--- config.mk ---
export PLATFORM = asap7
export DESIGN_NAME = prog_loader
export DESIGN_NICKNAME = d
export VERILOG_FILES = /design/src/rtl/prog_loader.sv
export SDC_FILE = /design/constraint.sdc
export NUM_CORES = 1
export LEC_CHECK = 0
export CAP_MARGIN = 15
export CORE_ASPECT_RATIO = 1.5
export CORE_MARGIN = 1
export CORE_UTILIZATION = 40
export CORNER = BC
export DETAILED_ROUTE_END_ITERATION = 8
export DONT_BUFFER_PORTS = 1
export PLACE_DENSITY = 0.58
export SKIP_LAST_GASP = 1
export SYNTH_ARGS = -nofsm -noshare
export SYNTH_HDL_FRONTEND = slang
export SYNTH_SLANG_ARGS = --single-unit
export TNS_END_PERCENT = 50
--- constraint.sdc ---
# times in ps, capacitances in fF
create_clock -name clk_i -period 270 [get_ports clk_i]
set_input_delay 27 -clock clk_i [delete_from_list [all_inputs] [get_ports clk_i]]
set_output_delay 27 -clock clk_i [all_outputs]
set_load 0.5 [all_outputs]
--- src/rtl/prog_loader.sv ---
// UART program loader: receives bytes, packs little-endian 32-bit words and writes them to instruction memory.
// Optional even-parity framing (8E1) is enabled by defining PROG_LOADER_PARITY_EN.
//
// state      | meaning
// RX_IDLE    | line idle, waiting for a start-bit falling edge
// RX_START   | half-bit wait, glitch check on the start bit
// RX_DATA    | sampling 8 data bits, LSB first
// RX_PARITY  | sampling the even-parity bit (PROG_LOADER_PARITY_EN only)
// RX_STOP    | sampling the stop bit; on a framing error, hold until line is high
// LD_OFF     | idle, core released from reset
// LD_LOAD    | collecting words, core held in reset
// LD_DONE    | terminator received, core released
module prog_loader #(
    parameter int          ADDR_W   = 12,
    parameter logic [31:0] END_WORD = 32'h0000_0FFF
) (
    input  logic              clk_i,
    input  logic              rst_ni,
    input  logic              prog_i,
    input  logic [15:0]       clks_per_bit_i,
    input  logic              uart_rx_i,
    output logic              we_o,
    output logic [ADDR_W-1:0] addr_o,
    output logic [31:0]       wdata_o,
    output logic              core_rst_no,
    output logic              done_o,
    output logic              err_o
);

`ifdef PROG_LOADER_PARITY_EN
    typedef enum logic [2:0] {
        RX_IDLE   = 3'd0,
        RX_START  = 3'd1,
        RX_DATA   = 3'd2,
        RX_PARITY = 3'd3,
        RX_STOP   = 3'd4
    } rx_state_t;
`else
    typedef enum logic [2:0] {
        RX_IDLE  = 3'd0,
        RX_START = 3'd1,
        RX_DATA  = 3'd2,
        RX_STOP  = 3'd4
    } rx_state_t;
`endif

    typedef enum logic [1:0] {
        LD_OFF  = 2'd0,
        LD_LOAD = 2'd1,
        LD_DONE = 2'd2
    } ld_state_t;

    logic rx_meta, rx_sync, rx_prev;
    logic prog_meta, prog_sync, prog_prev;
    logic [2:0] arm_q;
    logic prog_rise, rx_fall;

    // arm_q masks the edge detector until the synchronizer has filled after reset
    always_ff @(posedge clk_i or negedge rst_ni) begin
        if (!rst_ni) begin
            rx_meta   <= 1'b1;
            rx_sync   <= 1'b1;
            rx_prev   <= 1'b1;
            prog_meta <= 1'b0;
            prog_sync <= 1'b0;
            prog_prev <= 1'b0;
            arm_q     <= 3'b000;
        end else begin
            rx_meta   <= uart_rx_i;
            rx_sync   <= rx_meta;
            rx_prev   <= rx_sync;
            prog_meta <= prog_i;
            prog_sync <= prog_meta;
            prog_prev <= prog_sync;
            arm_q     <= {arm_q[1:0], 1'b1};
        end
    end

    assign prog_rise = arm_q[2] & prog_sync & ~prog_prev;
    assign rx_fall   = rx_prev & ~rx_sync;

    rx_state_t   rx_state, rx_next;
    logic [15:0] cpb_eff, cpb_q, cnt_q;
    logic [2:0]  bit_idx;
    logic [7:0]  shift_q;
    logic        stop_hold;
    logic        tick, stop_eval, frame_bad, byte_valid, frame_err;

    assign cpb_eff = (clks_per_bit_i < 16'd2) ? 16'd2 : clks_per_bit_i;
    assign tick    = (cnt_q == 16'd0);

`ifdef PROG_LOADER_PARITY_EN
    logic par_bad;
    assign frame_bad = ~rx_sync | par_bad;
`else
    assign frame_bad = ~rx_sync;
`endif

    assign stop_eval  = (rx_state == RX_STOP) & ~stop_hold & tick;
    assign byte_valid = stop_eval & ~frame_bad;
    assign frame_err  = stop_eval & frame_bad;

    always_ff @(posedge clk_i or negedge rst_ni) begin
        if (!rst_ni) rx_state <= RX_IDLE;
        else         rx_state <= rx_next;
    end

    always_comb begin
        rx_next = rx_state;
        case (rx_state)
            RX_IDLE:  if (rx_fall) rx_next = RX_START;
            RX_START: if (tick) rx_next = rx_sync ? RX_IDLE : RX_DATA;
            RX_DATA: begin
                if (tick && bit_idx == 3'd7) begin
`ifdef PROG_LOADER_PARITY_EN
                    rx_next = RX_PARITY;
`else
                    rx_next = RX_STOP;
`endif
                end
            end
`ifdef PROG_LOADER_PARITY_EN
            RX_PARITY: if (tick) rx_next = RX_STOP;
`endif
            RX_STOP: begin
                if ((stop_hold || tick) && rx_sync) rx_next = RX_IDLE;
            end
            default: rx_next = RX_IDLE;
        endcase
    end

    always_ff @(posedge clk_i or negedge rst_ni) begin
        if (!rst_ni) begin
            cpb_q     <= 16'd2;
            cnt_q     <= 16'd0;
            bit_idx   <= 3'd0;
            shift_q   <= 8'h00;
            stop_hold <= 1'b0;
`ifdef PROG_LOADER_PARITY_EN
            par_bad   <= 1'b0;
`endif
        end else begin
            if (rx_state != RX_IDLE && !tick) cnt_q <= cnt_q - 16'd1;
            case (rx_state)
                RX_IDLE: begin
                    stop_hold <= 1'b0;
                    if (rx_fall) begin
                        cpb_q <= cpb_eff;
                        cnt_q <= (cpb_eff >> 1) - 16'd1;
                    end
                end
                RX_START: begin
                    if (tick) begin
                        cnt_q   <= cpb_q - 16'd1;
                        bit_idx <= 3'd0;
`ifdef PROG_LOADER_PARITY_EN
                        par_bad <= 1'b0;
`endif
                    end
                end
                RX_DATA: begin
                    if (tick) begin
                        shift_q <= {rx_sync, shift_q[7:1]};
                        bit_idx <= bit_idx + 3'd1;
                        cnt_q   <= cpb_q - 16'd1;
                    end
                end
`ifdef PROG_LOADER_PARITY_EN
                RX_PARITY: begin
                    if (tick) begin
                        par_bad <= rx_sync ^ (^shift_q);
                        cnt_q   <= cpb_q - 16'd1;
                    end
                end
`endif
                RX_STOP: begin
                    if (stop_hold) begin
                        if (rx_sync) stop_hold <= 1'b0;
                    end else if (tick) begin
                        stop_hold <= ~rx_sync;
                    end
                end
                default: ;
            endcase
        end
    end

    ld_state_t         ld_state, ld_next;
    logic [23:0]       word_q;
    logic [1:0]        byte_idx;
    logic [31:0]       full_word;
    logic [ADDR_W-1:0] addr_q;
    logic [31:0]       wdata_q;
    logic              we_q, err_q;

    assign full_word = {shift_q, word_q};

    always_ff @(posedge clk_i or negedge rst_ni) begin
        if (!rst_ni) ld_state <= LD_OFF;
        else         ld_state <= ld_next;
    end

    always_comb begin
        ld_next = ld_state;
        if (prog_rise)
            ld_next = LD_LOAD;
        else if (ld_state == LD_LOAD && byte_valid && byte_idx == 2'd3 && full_word == END_WORD)
            ld_next = LD_DONE;
    end

    always_ff @(posedge clk_i or negedge rst_ni) begin
        if (!rst_ni) begin
            word_q   <= 24'h0;
            byte_idx <= 2'd0;
            addr_q   <= '0;
            wdata_q  <= 32'h0;
            we_q     <= 1'b0;
            err_q    <= 1'b0;
        end else begin
            we_q <= 1'b0;
            if (prog_rise) begin
                word_q   <= 24'h0;
                byte_idx <= 2'd0;
                addr_q   <= '0;
                err_q    <= 1'b0;
            end else begin
                if (we_q) begin
                    addr_q <= addr_q + {{(ADDR_W-1){1'b0}}, 1'b1};
                    if (&addr_q) err_q <= 1'b1;
                end
                if (frame_err) err_q <= 1'b1;
                if (ld_state == LD_LOAD && byte_valid) begin
                    byte_idx <= byte_idx + 2'd1;
                    case (byte_idx)
                        2'd0: word_q[7:0]   <= shift_q;
                        2'd1: word_q[15:8]  <= shift_q;
                        2'd2: word_q[23:16] <= shift_q;
                        default: begin
                            if (full_word != END_WORD) begin
                                we_q    <= 1'b1;
                                wdata_q <= full_word;
                            end
                        end
                    endcase
                end
            end
        end
    end

    assign we_o        = we_q;
    assign addr_o      = addr_q;
    assign wdata_o     = wdata_q;
    assign err_o       = err_q;
    assign core_rst_no = (ld_state != LD_LOAD);
    assign done_o      = (ld_state == LD_DONE);

endmodule

==> reports/summary.json, run 1 <==
{
  "outcome": "finished, final reports clean",
  "vias": 6827,
  "clockPowerShare_pct": 31.4,
  "worstHoldPathType": "primary input to flip-flop",
  "yosys.cell_types.count": 44,
  "drive_above_1_share_pct": 30.1,
  "vias_per_cell": 6.55,
  "clock_sink_total": 130,
  "syn_area_per_cell_um2": 0.149,
  "timing_hold_violations_final": 0,
  "boundaryPins": 68,
  "clkSlewWorstSetupHoldPaths_ps": 12,
  "worst_ir_drop_vdd_mv": 5.79,
  "fmax_achieved_mhz": 3990,
  "timing.final.crit_period_ps": 250,
  "cts_tree": "done",
  "cell_internal_pwr_mw": 1.62,
  "grt_pass1_wl_um": 3320,
  "place_inst": 940,
  "power.sequential.fraction_pct": 30.9,
  "place.port_buffers": 0,
  "stdcell_count": 1042,
  "final.period_utilization_pct": 92.8,
  "worstSetupStartpointType": "flip-flop",
  "syn-instance-count": 679,
  "cts_root_buffer": "BUFx4_ASAP7_75t_R",
  "async_flop_share_pct": 100,
  "holdBufCountCts": 64,
  "rsz0062_at_grt": "no",
  "aggregate_negative_setup_slack_ps": 0,
  "power_per_cell_area_mw_per_mm2": 20700,
  "area.growth.synth_to_final_pct": 18.8,
  "clock_path_buffers": 2,
  "ctsHtreeMaxLevel": 4,
  "timing.critical_path.to_type": "flip-flop",
  "source_to_sink_clock_delay_at_the_later_pin_of_the_worst_skew_pair_ps": 64,
  "floorplan.rows": 71,
  "max-cap-violations": 0,
  "drtIter0Drc": 166,
  "yosys_register_bits": 130,
  "criticalPathCategory": "flip-flop to flip-flop",
  "drcViolationCount": 0,
  "mappedNetlistArea_um2": 101,
  "sw_frac_of_total_pct": 35.0,
  "core_region_area_um2": 248,
  "crit_arrival_ps": 299,
  "globalplace.congestion": 0.568,
  "placed_cell_area_um2": 110,
  "grt-ovfl-total": 0,
  "timing.final.setup_violations": 0,
  "finalPower_mw": 2.49,
  "postLayoutCellArea_um2": 120,
  "postLayoutCoreUtil_pct": 48.4,
  "die_x_um": 15.0,
  "first_global_vias": 6643,
  "crit_path_max_fanout": 18,
  "track_usage_pct": 8.15,
  "dieArea_um2": 322,
  "drt-pass1-iter-count": 4,
  "numCtsBuffers": 17,
  "fillers": 1295,
  "avgRoutedWirePerCell_um": 1.98,
  "hpwlAfterDp_um": 1460,
  "critPathRequiredTime_ps": 319,
  "combinationalPowerShare_pct": 37.8,
  "worst_clock_skew_ps": 5.07,
  "p_leak_nw": 60.9,
  "synth_ff_type": "DFFASRHQNx1_ASAP7_75t_R",
  "drt_wl_total_um": 2070,
  "tightest_slew_ps": 167,
  "relSlewSlack_pct": 47.7,
  "pin_count_of_the_biggest_net_entering_global_routing": 113,
  "fin_nets": 907,
  "power.switching_mw": 0.872,
  "post-cts-setup-buffers": 0,
  "dieHeight_um": 21.5,
  "postRouteAntennaNets": 0,
  "initial_utilization_pct": 40.7,
  "synth-seq-area-share_pct": 48.7,
  "antenna_cells_inserted": 0,
  "synth-warning-count": 1,
  "final_max_slew_viol_count": 0
}
-- area by class of cell --
| class | count | area [um^2] | area share (%) |
|---|---|---|---|
| flip-flops and latches | 130 | 49.3 | 41.0 |
| well taps | 142 | 4.14 | 3.44 |
| clock buffers | 22 | 4.26 | 3.54 |
| tie cells | 131 | 5.73 | 4.77 |
| clock inverters | 10 | 0.875 | 0.728 |
| repair buffers | 90 | 7.30 | 6.08 |
| multi-input cells | 426 | 44.6 | 37.1 |
| inverters | 91 | 3.99 | 3.32 |
-- Yosys cell counts (10+ instances only) --
cell type	instances	share of area (%)
XNOR2x2_ASAP7_75t_R	24	3.8
AND2x2_ASAP7_75t_R	36	3.1
NOR2x1_ASAP7_75t_R	19	1.6
OA211x2_ASAP7_75t_R	27	3.1
AND3x1_ASAP7_75t_R	36	3.1
OR4x1_ASAP7_75t_R	13	1.3
DFFASRHQNx1_ASAP7_75t_R	130	49
INVx1_ASAP7_75t_R	90	3.9
BUFx2_ASAP7_75t_R	16	1.2
AO21x1_ASAP7_75t_R	47	4.1
NAND2x1_ASAP7_75t_R	62	5.4
XOR2x2_ASAP7_75t_R	10	1.6
AOI21x1_ASAP7_75t_R	31	3.6
OR3x1_ASAP7_75t_R	17	1.5
OA21x2_ASAP7_75t_R	32	3.2
AND4x1_ASAP7_75t_R	19	1.9
-- per-layer routing --
layer | track usage (%) | wire length, um | part of all wire (%) | up-vias
M1 | - | - | - | 2583
M2 | 15.3 | 693 | 34 | 3885
M3 | 19.3 | 1200 | 58 | 306
M4 | 2.52 | 124 | 6.0 | 53
M5 | 2.23 | 53 | 2.6 | 0
M6 | 0 | 0 | 0 | 0
M7 | 0 | 0 | 0 | -
-- sequential cells by signal (all words and copies together) (netlist names), 2 cells and up --
name      cells
wdata_o      32
word_q       24
cnt_q        16
cpb_q        16
addr_o       12
shift_q       8
arm_q         3
bit_idx       3
rx_state      3
byte_idx      2
ld_state      2
-- cell families (layout without fill, tap and decap cells) --
| kind of cell | count (synthesis) | after routing | synth area share (%) |
|---|---|---|---|
| AO/OA/AOI/OAI | 160 | 160 | 17.0 |
| flip-flops | 130 | 130 | 48.7 |
| buffers and inverters | 122 | 213 | 7.17 |
| AND/OR/NAND/NOR | 231 | 231 | 21.5 |
| XOR/XNOR | 35 | 35 | 5.56 |
| other | 1 | 131 | 0.0432 |
-- power by group through the flow --
stage / Combinational [mW] / Sequential [mW] / Clock (mW)
after floorplan: 0.762 / 0.775 / 0
after global placement: 0.844 / 0.778 / 0
after detailed placement: 0.851 / 0.780 / 0
after CTS: 0.938 / 0.770 / 0.792
after global routing: 0.984 / 0.777 / 0.817
final: 0.941 / 0.769 / 0.781
-- cell usage in the layout, fill, tap and decap left out, types with 2 or more instances in the layout --
cell type / instances
BUFx8_ASAP7_75t_R: 3
INVx3_ASAP7_75t_R: 3
BUFx2_ASAP7_75t_R: 70
INVx1_ASAP7_75t_R: 90
OA211x2_ASAP7_75t_R: 27
BUFx6f_ASAP7_75t_R: 6
OR3x4_ASAP7_75t_R: 2
NAND2x1_ASAP7_75t_R: 62
OA22x2_ASAP7_75t_R: 3
NOR2x1_ASAP7_75t_R: 19
AOI21x1_ASAP7_75t_R: 31
OR5x1_ASAP7_75t_R: 4
BUFx12_ASAP7_75t_R: 2
AND2x2_ASAP7_75t_R: 36
TIEHIx1_ASAP7_75t_R: 131
INVx4_ASAP7_75t_R: 4
BUFx10_ASAP7_75t_R: 16
OR2x2_ASAP7_75t_R: 5
AO221x1_ASAP7_75t_R: 4
BUFx3_ASAP7_75t_R: 14
AND5x1_ASAP7_75t_R: 5
AND4x1_ASAP7_75t_R: 19
DFFASRHQNx1_ASAP7_75t_R: 130
NOR3x1_ASAP7_75t_R: 2
XNOR2x2_ASAP7_75t_R: 24
OR4x1_ASAP7_75t_R: 13
OAI21x1_ASAP7_75t_R: 5
OA21x2_ASAP7_75t_R: 32
OR3x1_ASAP7_75t_R: 17
AND3x1_ASAP7_75t_R: 36
OR2x4_ASAP7_75t_R: 2
NAND3x1_ASAP7_75t_R: 3
INVx5_ASAP7_75t_R: 3
AO21x1_ASAP7_75t_R: 47
XOR2x2_ASAP7_75t_R: 10
AO32x1_ASAP7_75t_R: 7
-- stage by stage --
stage	hold WS, ps	worst slack [ps]
CTS	0.0103	21.1
global placement	17.1	28.4
finish	2.76	19.5
global route	0.353	12.2
floorplan	1.21	35.1
detailed placement	17.1	24.5
-- critical path, stage by stage, from the launching register on --
cell and delay [ps]:
DFFASRHQNx1_ASAP7_75t_R 53, AND4x1_ASAP7_75t_R 41, NAND2x1_ASAP7_75t_R 12, OR5x1_ASAP7_75t_R 37, AO211x2_ASAP7_75t_R 33, BUFx6f_ASAP7_75t_R 26, AND2x2_ASAP7_75t_R 19, AOI21x1_ASAP7_75t_R 9
-- worst paths after layout --
kind,startpoint,endpoint,slack (ps),cells past startpoint
setup / recovery,cnt_q[0],wdata_o[6],20,7
hold / removal,clks_per_bit_i[2],cnt_q[2],3,4
setup reg to reg,cnt_q[0],wdata_o[6],20,7
hold reg to reg,prog_meta,prog_sync,29,1
max in group asynchronous,rst_ni,rx_prev,194,3
min in group asynchronous,rst_ni,word_q[20],7,3
Power figures use the tool's default switching activity.
==> run 2: changes to the inputs <==
clock period = 290 ps   (was 270 ps; I/O delays follow)
==> run 2 against run 1 <==
Count of clock-buffer cells in the layout unchanged; cell area fell by 1.2%; via count fell by 1.1%; routed wire length grew 0.68%; total power decreased by 7.6%; non-clock buffer count is 14 lower; hold slack improved by 0.24 ps; worst setup slack better by 9.2 ps; critical path type unchanged.
==> reports/summary.json, run 2 (same netlist as run 1, synthesis figures left out) <==
{
  "antenna_cells_inserted": {"value": 0, "change": "unchanged"},
  "holdBufCountCts": {"value": 59, "change": "was 64"},
  "final.period_utilization": {"value": 90.1, "unit": "%", "change": "was 92.8%"},
  "timing.final.crit_period": {"value": 261, "unit": "ps", "change": "was 250 ps"},
  "layout.cells.most_common": {"value": "TIEHIx1_ASAP7_75t_R", "change": "unchanged"},
  "layout.cells.most_common_list": {"value": "TIEHIx1_ASAP7_75t_R (131), DFFASRHQNx1_ASAP7_75t_R (130), INVx1_ASAP7_75t_R (90)", "change": "unchanged"},
  "drt-pass1-iter-count": {"value": 4, "change": "unchanged"},
  "vias": {"value": 6754, "change": "was 6827"},
  "power_per_cell_area": {"value": 19400, "unit": "mW/mm^2", "change": "was 20700 mW/mm^2"},
  "timing.critical_path.to_type": {"value": "flip-flop", "change": "unchanged"},
  "reg2reg_to": {"value": "word_q[22]", "change": "was wdata_o[6]"},
  "criticalPathCategory": {"value": "flip-flop to flip-flop", "change": "unchanged"},
  "worstHoldPathType": {"value": "primary input to flip-flop", "change": "unchanged"},
  "first_global_vias": {"value": 6455, "change": "was 6643"},
  "cts_root_buffer": {"value": "BUFx4_ASAP7_75t_R", "change": "unchanged"},
  "critPathRequiredTime": {"value": 337, "unit": "ps", "change": "was 319 ps"},
  "critical_path.max_stage_delay": {"value": 55, "unit": "ps", "change": "was 53 ps"},
  "timing.hold.ws": {"value": 2.99, "unit": "ps", "change": "was 2.76 ps"},
  "source_to_sink_clock_delay_at_the_later_pin_of_the_worst_skew_pair": {"value": 65, "unit": "ps", "change": "was 64 ps"},
  "aggregate_negative_setup_slack": {"value": 0, "unit": "ps", "change": "unchanged"},
  "pin_count_of_the_biggest_net_entering_global_routing": {"value": 128, "change": "was 113"},
  "worst-r2r-setup-slack": {"value": 29, "unit": "ps", "change": "was 20 ps"},
  "hpwlAfterDp": {"value": 1460, "unit": "um", "change": "about the same"},
  "dieArea": {"value": 322, "unit": "um^2", "change": "unchanged"},
  "numCtsBuffers": {"value": 17, "change": "unchanged"},
  "avgRoutedWirePerCell": {"value": 2.03, "unit": "um", "change": "was 1.98 um"},
  "cp_common_cell": "AND4x1_ASAP7_75t_R",
  "drive_above_1_share": {"value": 28.9, "unit": "%", "change": "was 30.1%"},
  "globalplace.congestion": {"value": 0.575, "change": "was 0.568"},
  "worst_clock_skew": {"value": 5.95, "unit": "ps", "change": "was 5.07 ps"},
  "fin_nets": {"value": 893, "change": "was 907"},
  "largest_register_ffs": {"value": 32, "change": "unchanged"},
  "rsz0062_at_grt": {"value": "no", "change": "unchanged"},
  "max-cap-violations": {"value": 0, "change": "unchanged"},
  "vias_per_cell": {"value": 6.58, "change": "was 6.55"},
  "die_x": {"value": 15.0, "unit": "um", "change": "unchanged"},
  "clkSlewWorstSetupHoldPaths": {"value": 12, "unit": "ps", "change": "about the same"},
  "crit_arrival": {"value": 308, "unit": "ps", "change": "was 299 ps"},
  "place.port_buffers": {"value": 0, "change": "unchanged"},
  "detailroute.wirelength.m3": {"value": 1200, "unit": "um", "change": "about the same"},
  "fmax_achieved": {"value": 3830, "unit": "MHz", "change": "was 3990 MHz"},
  "place_inst": {"value": 931, "change": "was 940"},
  "cts_tree": {"value": "done", "change": "unchanged"},
  "dieHeight": {"value": 21.5, "unit": "um", "change": "unchanged"},
  "crit_path_max_fanout": {"value": 16, "change": "was 18"},
  "postRouteAntennaNets": {"value": 0, "change": "unchanged"},
  "highest_layer": {"value": "M5", "change": "unchanged"},
  "timing.final.setup_violations": {"value": 0, "change": "unchanged"},
  "boundaryPins": {"value": 68, "change": "unchanged"},
  "tightest_slew": {"value": 265, "unit": "ps", "change": "was 167 ps"},
  "floorplan.rows": {"value": 71, "change": "unchanged"},
  "stdcell_count": {"value": 1027, "change": "was 1042"},
  "drtIter0Drc": {"value": 151, "change": "was 166"},
  "clock_path_buffers": {"value": 2, "change": "unchanged"},
  "clock_sink_total": {"value": 130, "change": "unchanged"},
  "initial_utilization": {"value": 40.7, "unit": "%", "change": "unchanged"},
  "detailroute.wirelength.m4": {"value": 110, "unit": "um", "change": "was 124 um"},
  "fillers": {"value": 1283, "change": "was 1295"},
  "ff2ff_path_depth": {"value": 6, "change": "was 7"},
  "drcViolationCount": {"value": 0, "change": "unchanged"},
  "core_region_area": {"value": 248, "unit": "um^2", "change": "unchanged"},
  "min_from": {"value": "clks_per_bit_i[2]", "change": "unchanged"},
  "timing.hold.worst_path_depth": {"value": 4, "change": "unchanged"},
  "timing_hold_violations_final": {"value": 0, "change": "unchanged"},
  "cpMaxStageDelayCell": {"value": "OR3x1_ASAP7_75t_R", "change": "was DFFASRHQNx1_ASAP7_75t_R"},
  "timing.critical_path.cells": {"value": "AND4x1, AND4x1, NAND2x2, OR3x1, NAND2x1, OA211x2", "change": "was AND4x1, NAND2x1, OR5x1, AO211x2, BUFx6f, AND2x2, AOI21x1"},
  "outcome": {"value": "finished, final reports clean", "change": "unchanged"},
  "drt_wl_total": {"value": 2080, "unit": "um", "change": "was 2070 um"},
  "worst_ir_drop_vdd": {"value": 5.16, "unit": "mV", "change": "was 5.79 mV"},
  "hold_path_end": {"value": "cnt_q[3]", "change": "was cnt_q[2]"},
  "grt_pass1_wl": {"value": 3280, "unit": "um", "change": "was 3320 um"},
  "length_of_routed_wiring_on_m2": {"value": 717, "unit": "um", "change": "was 693 um"},
  "final_max_slew_viol_count": {"value": 0, "change": "unchanged"},
  "ctsHtreeMaxLevel": {"value": 4, "change": "unchanged"},
  "area.growth.synth_to_final": {"value": 17.4, "unit": "%", "change": "was 18.8%"},
  "track_usage": {"value": 7.98, "unit": "%", "change": "was 8.15%"},
  "worstSetupStartpointType": {"value": "flip-flop", "change": "unchanged"},
  "p_leak": {"value": 59.5, "unit": "nW", "change": "was 60.9 nW"},
  "post-cts-setup-buffers": {"value": 0, "change": "unchanged"},
  "r2r_start": {"value": "cnt_q[0]", "change": "unchanged"},
  "relSlewSlack": {"value": 17.1, "unit": "%", "change": "was 47.7%"},
  "grt-ovfl-total": {"value": 0, "change": "unchanged"}
}
## run 2: layout make-up
type | instances | area, um^2 | area share [%]
clock buffers | 22 | 4.36 | 3.67
clock inverters | 9 | 0.831 | 0.699
inverters | 91 | 3.99 | 3.36
multi-input cells | 426 | 44.6 | 37.6
flip-flops and latches | 130 | 49.3 | 41.5
well taps | 142 | 4.14 | 3.48
tie cells | 131 | 5.73 | 4.82
repair buffers | 76 | 5.86 | 4.93
## run 2: worst max-delay path: cells and delay by family, from the launching register on
kind | cells | cell delay, ps
AOI/OAI and AO/OA | 1 | 22
DFF | 1 | 54
and+or+nand+nor | 5 | 163
## run 2: worst max-delay path by stage
stage / start / to / slack [ps]
final: cnt_q[0] / word_q[22] / 29
after CTS: cnt_q[0] / word_q[22] / 33
after detailed placement: cnt_q[0] / word_q[6] / 36
after floorplan: cnt_q[0] / word_q[21] / 55
after global routing: cnt_q[0] / word_q[6] / 20
after global placement: cnt_q[0] / word_q[22] / 41
## run 2: per-stage QoR
step	utilization [%]	power (mW)	cell area [um^2]	setup WS (ps)
2_1_floorplan	-	1.43	107	55.1
3_3_place_gp	43.8	1.48	109	40.5
3_5_place_dp	43.8	1.49	109	36.2
4_1_cts	47.7	2.31	118	33.0
5_1_grt	47.8	2.38	119	20.0
6_report	47.8	2.30	119	28.7
## run 2: routing by layer
metal / global-route usage [%] / vias to the layer above
M3: 19.0 / 292
M1: - / 2553
M7: 0 / -
M5: 2.11 / 0
M6: 0 / 0
M4: 2.24 / 50
M2: 15.1 / 3859
## run 2: power by group
| part | total, mW | switching, mW | internal [mW] |
|---|---|---|---|
| registers | 0.738 | 0.130 | 0.608 |
| clock network | 0.738 | 0.299 | 0.439 |
| logic | 0.826 | 0.376 | 0.450 |
| total | 2.30 | 0.805 | 1.50 |
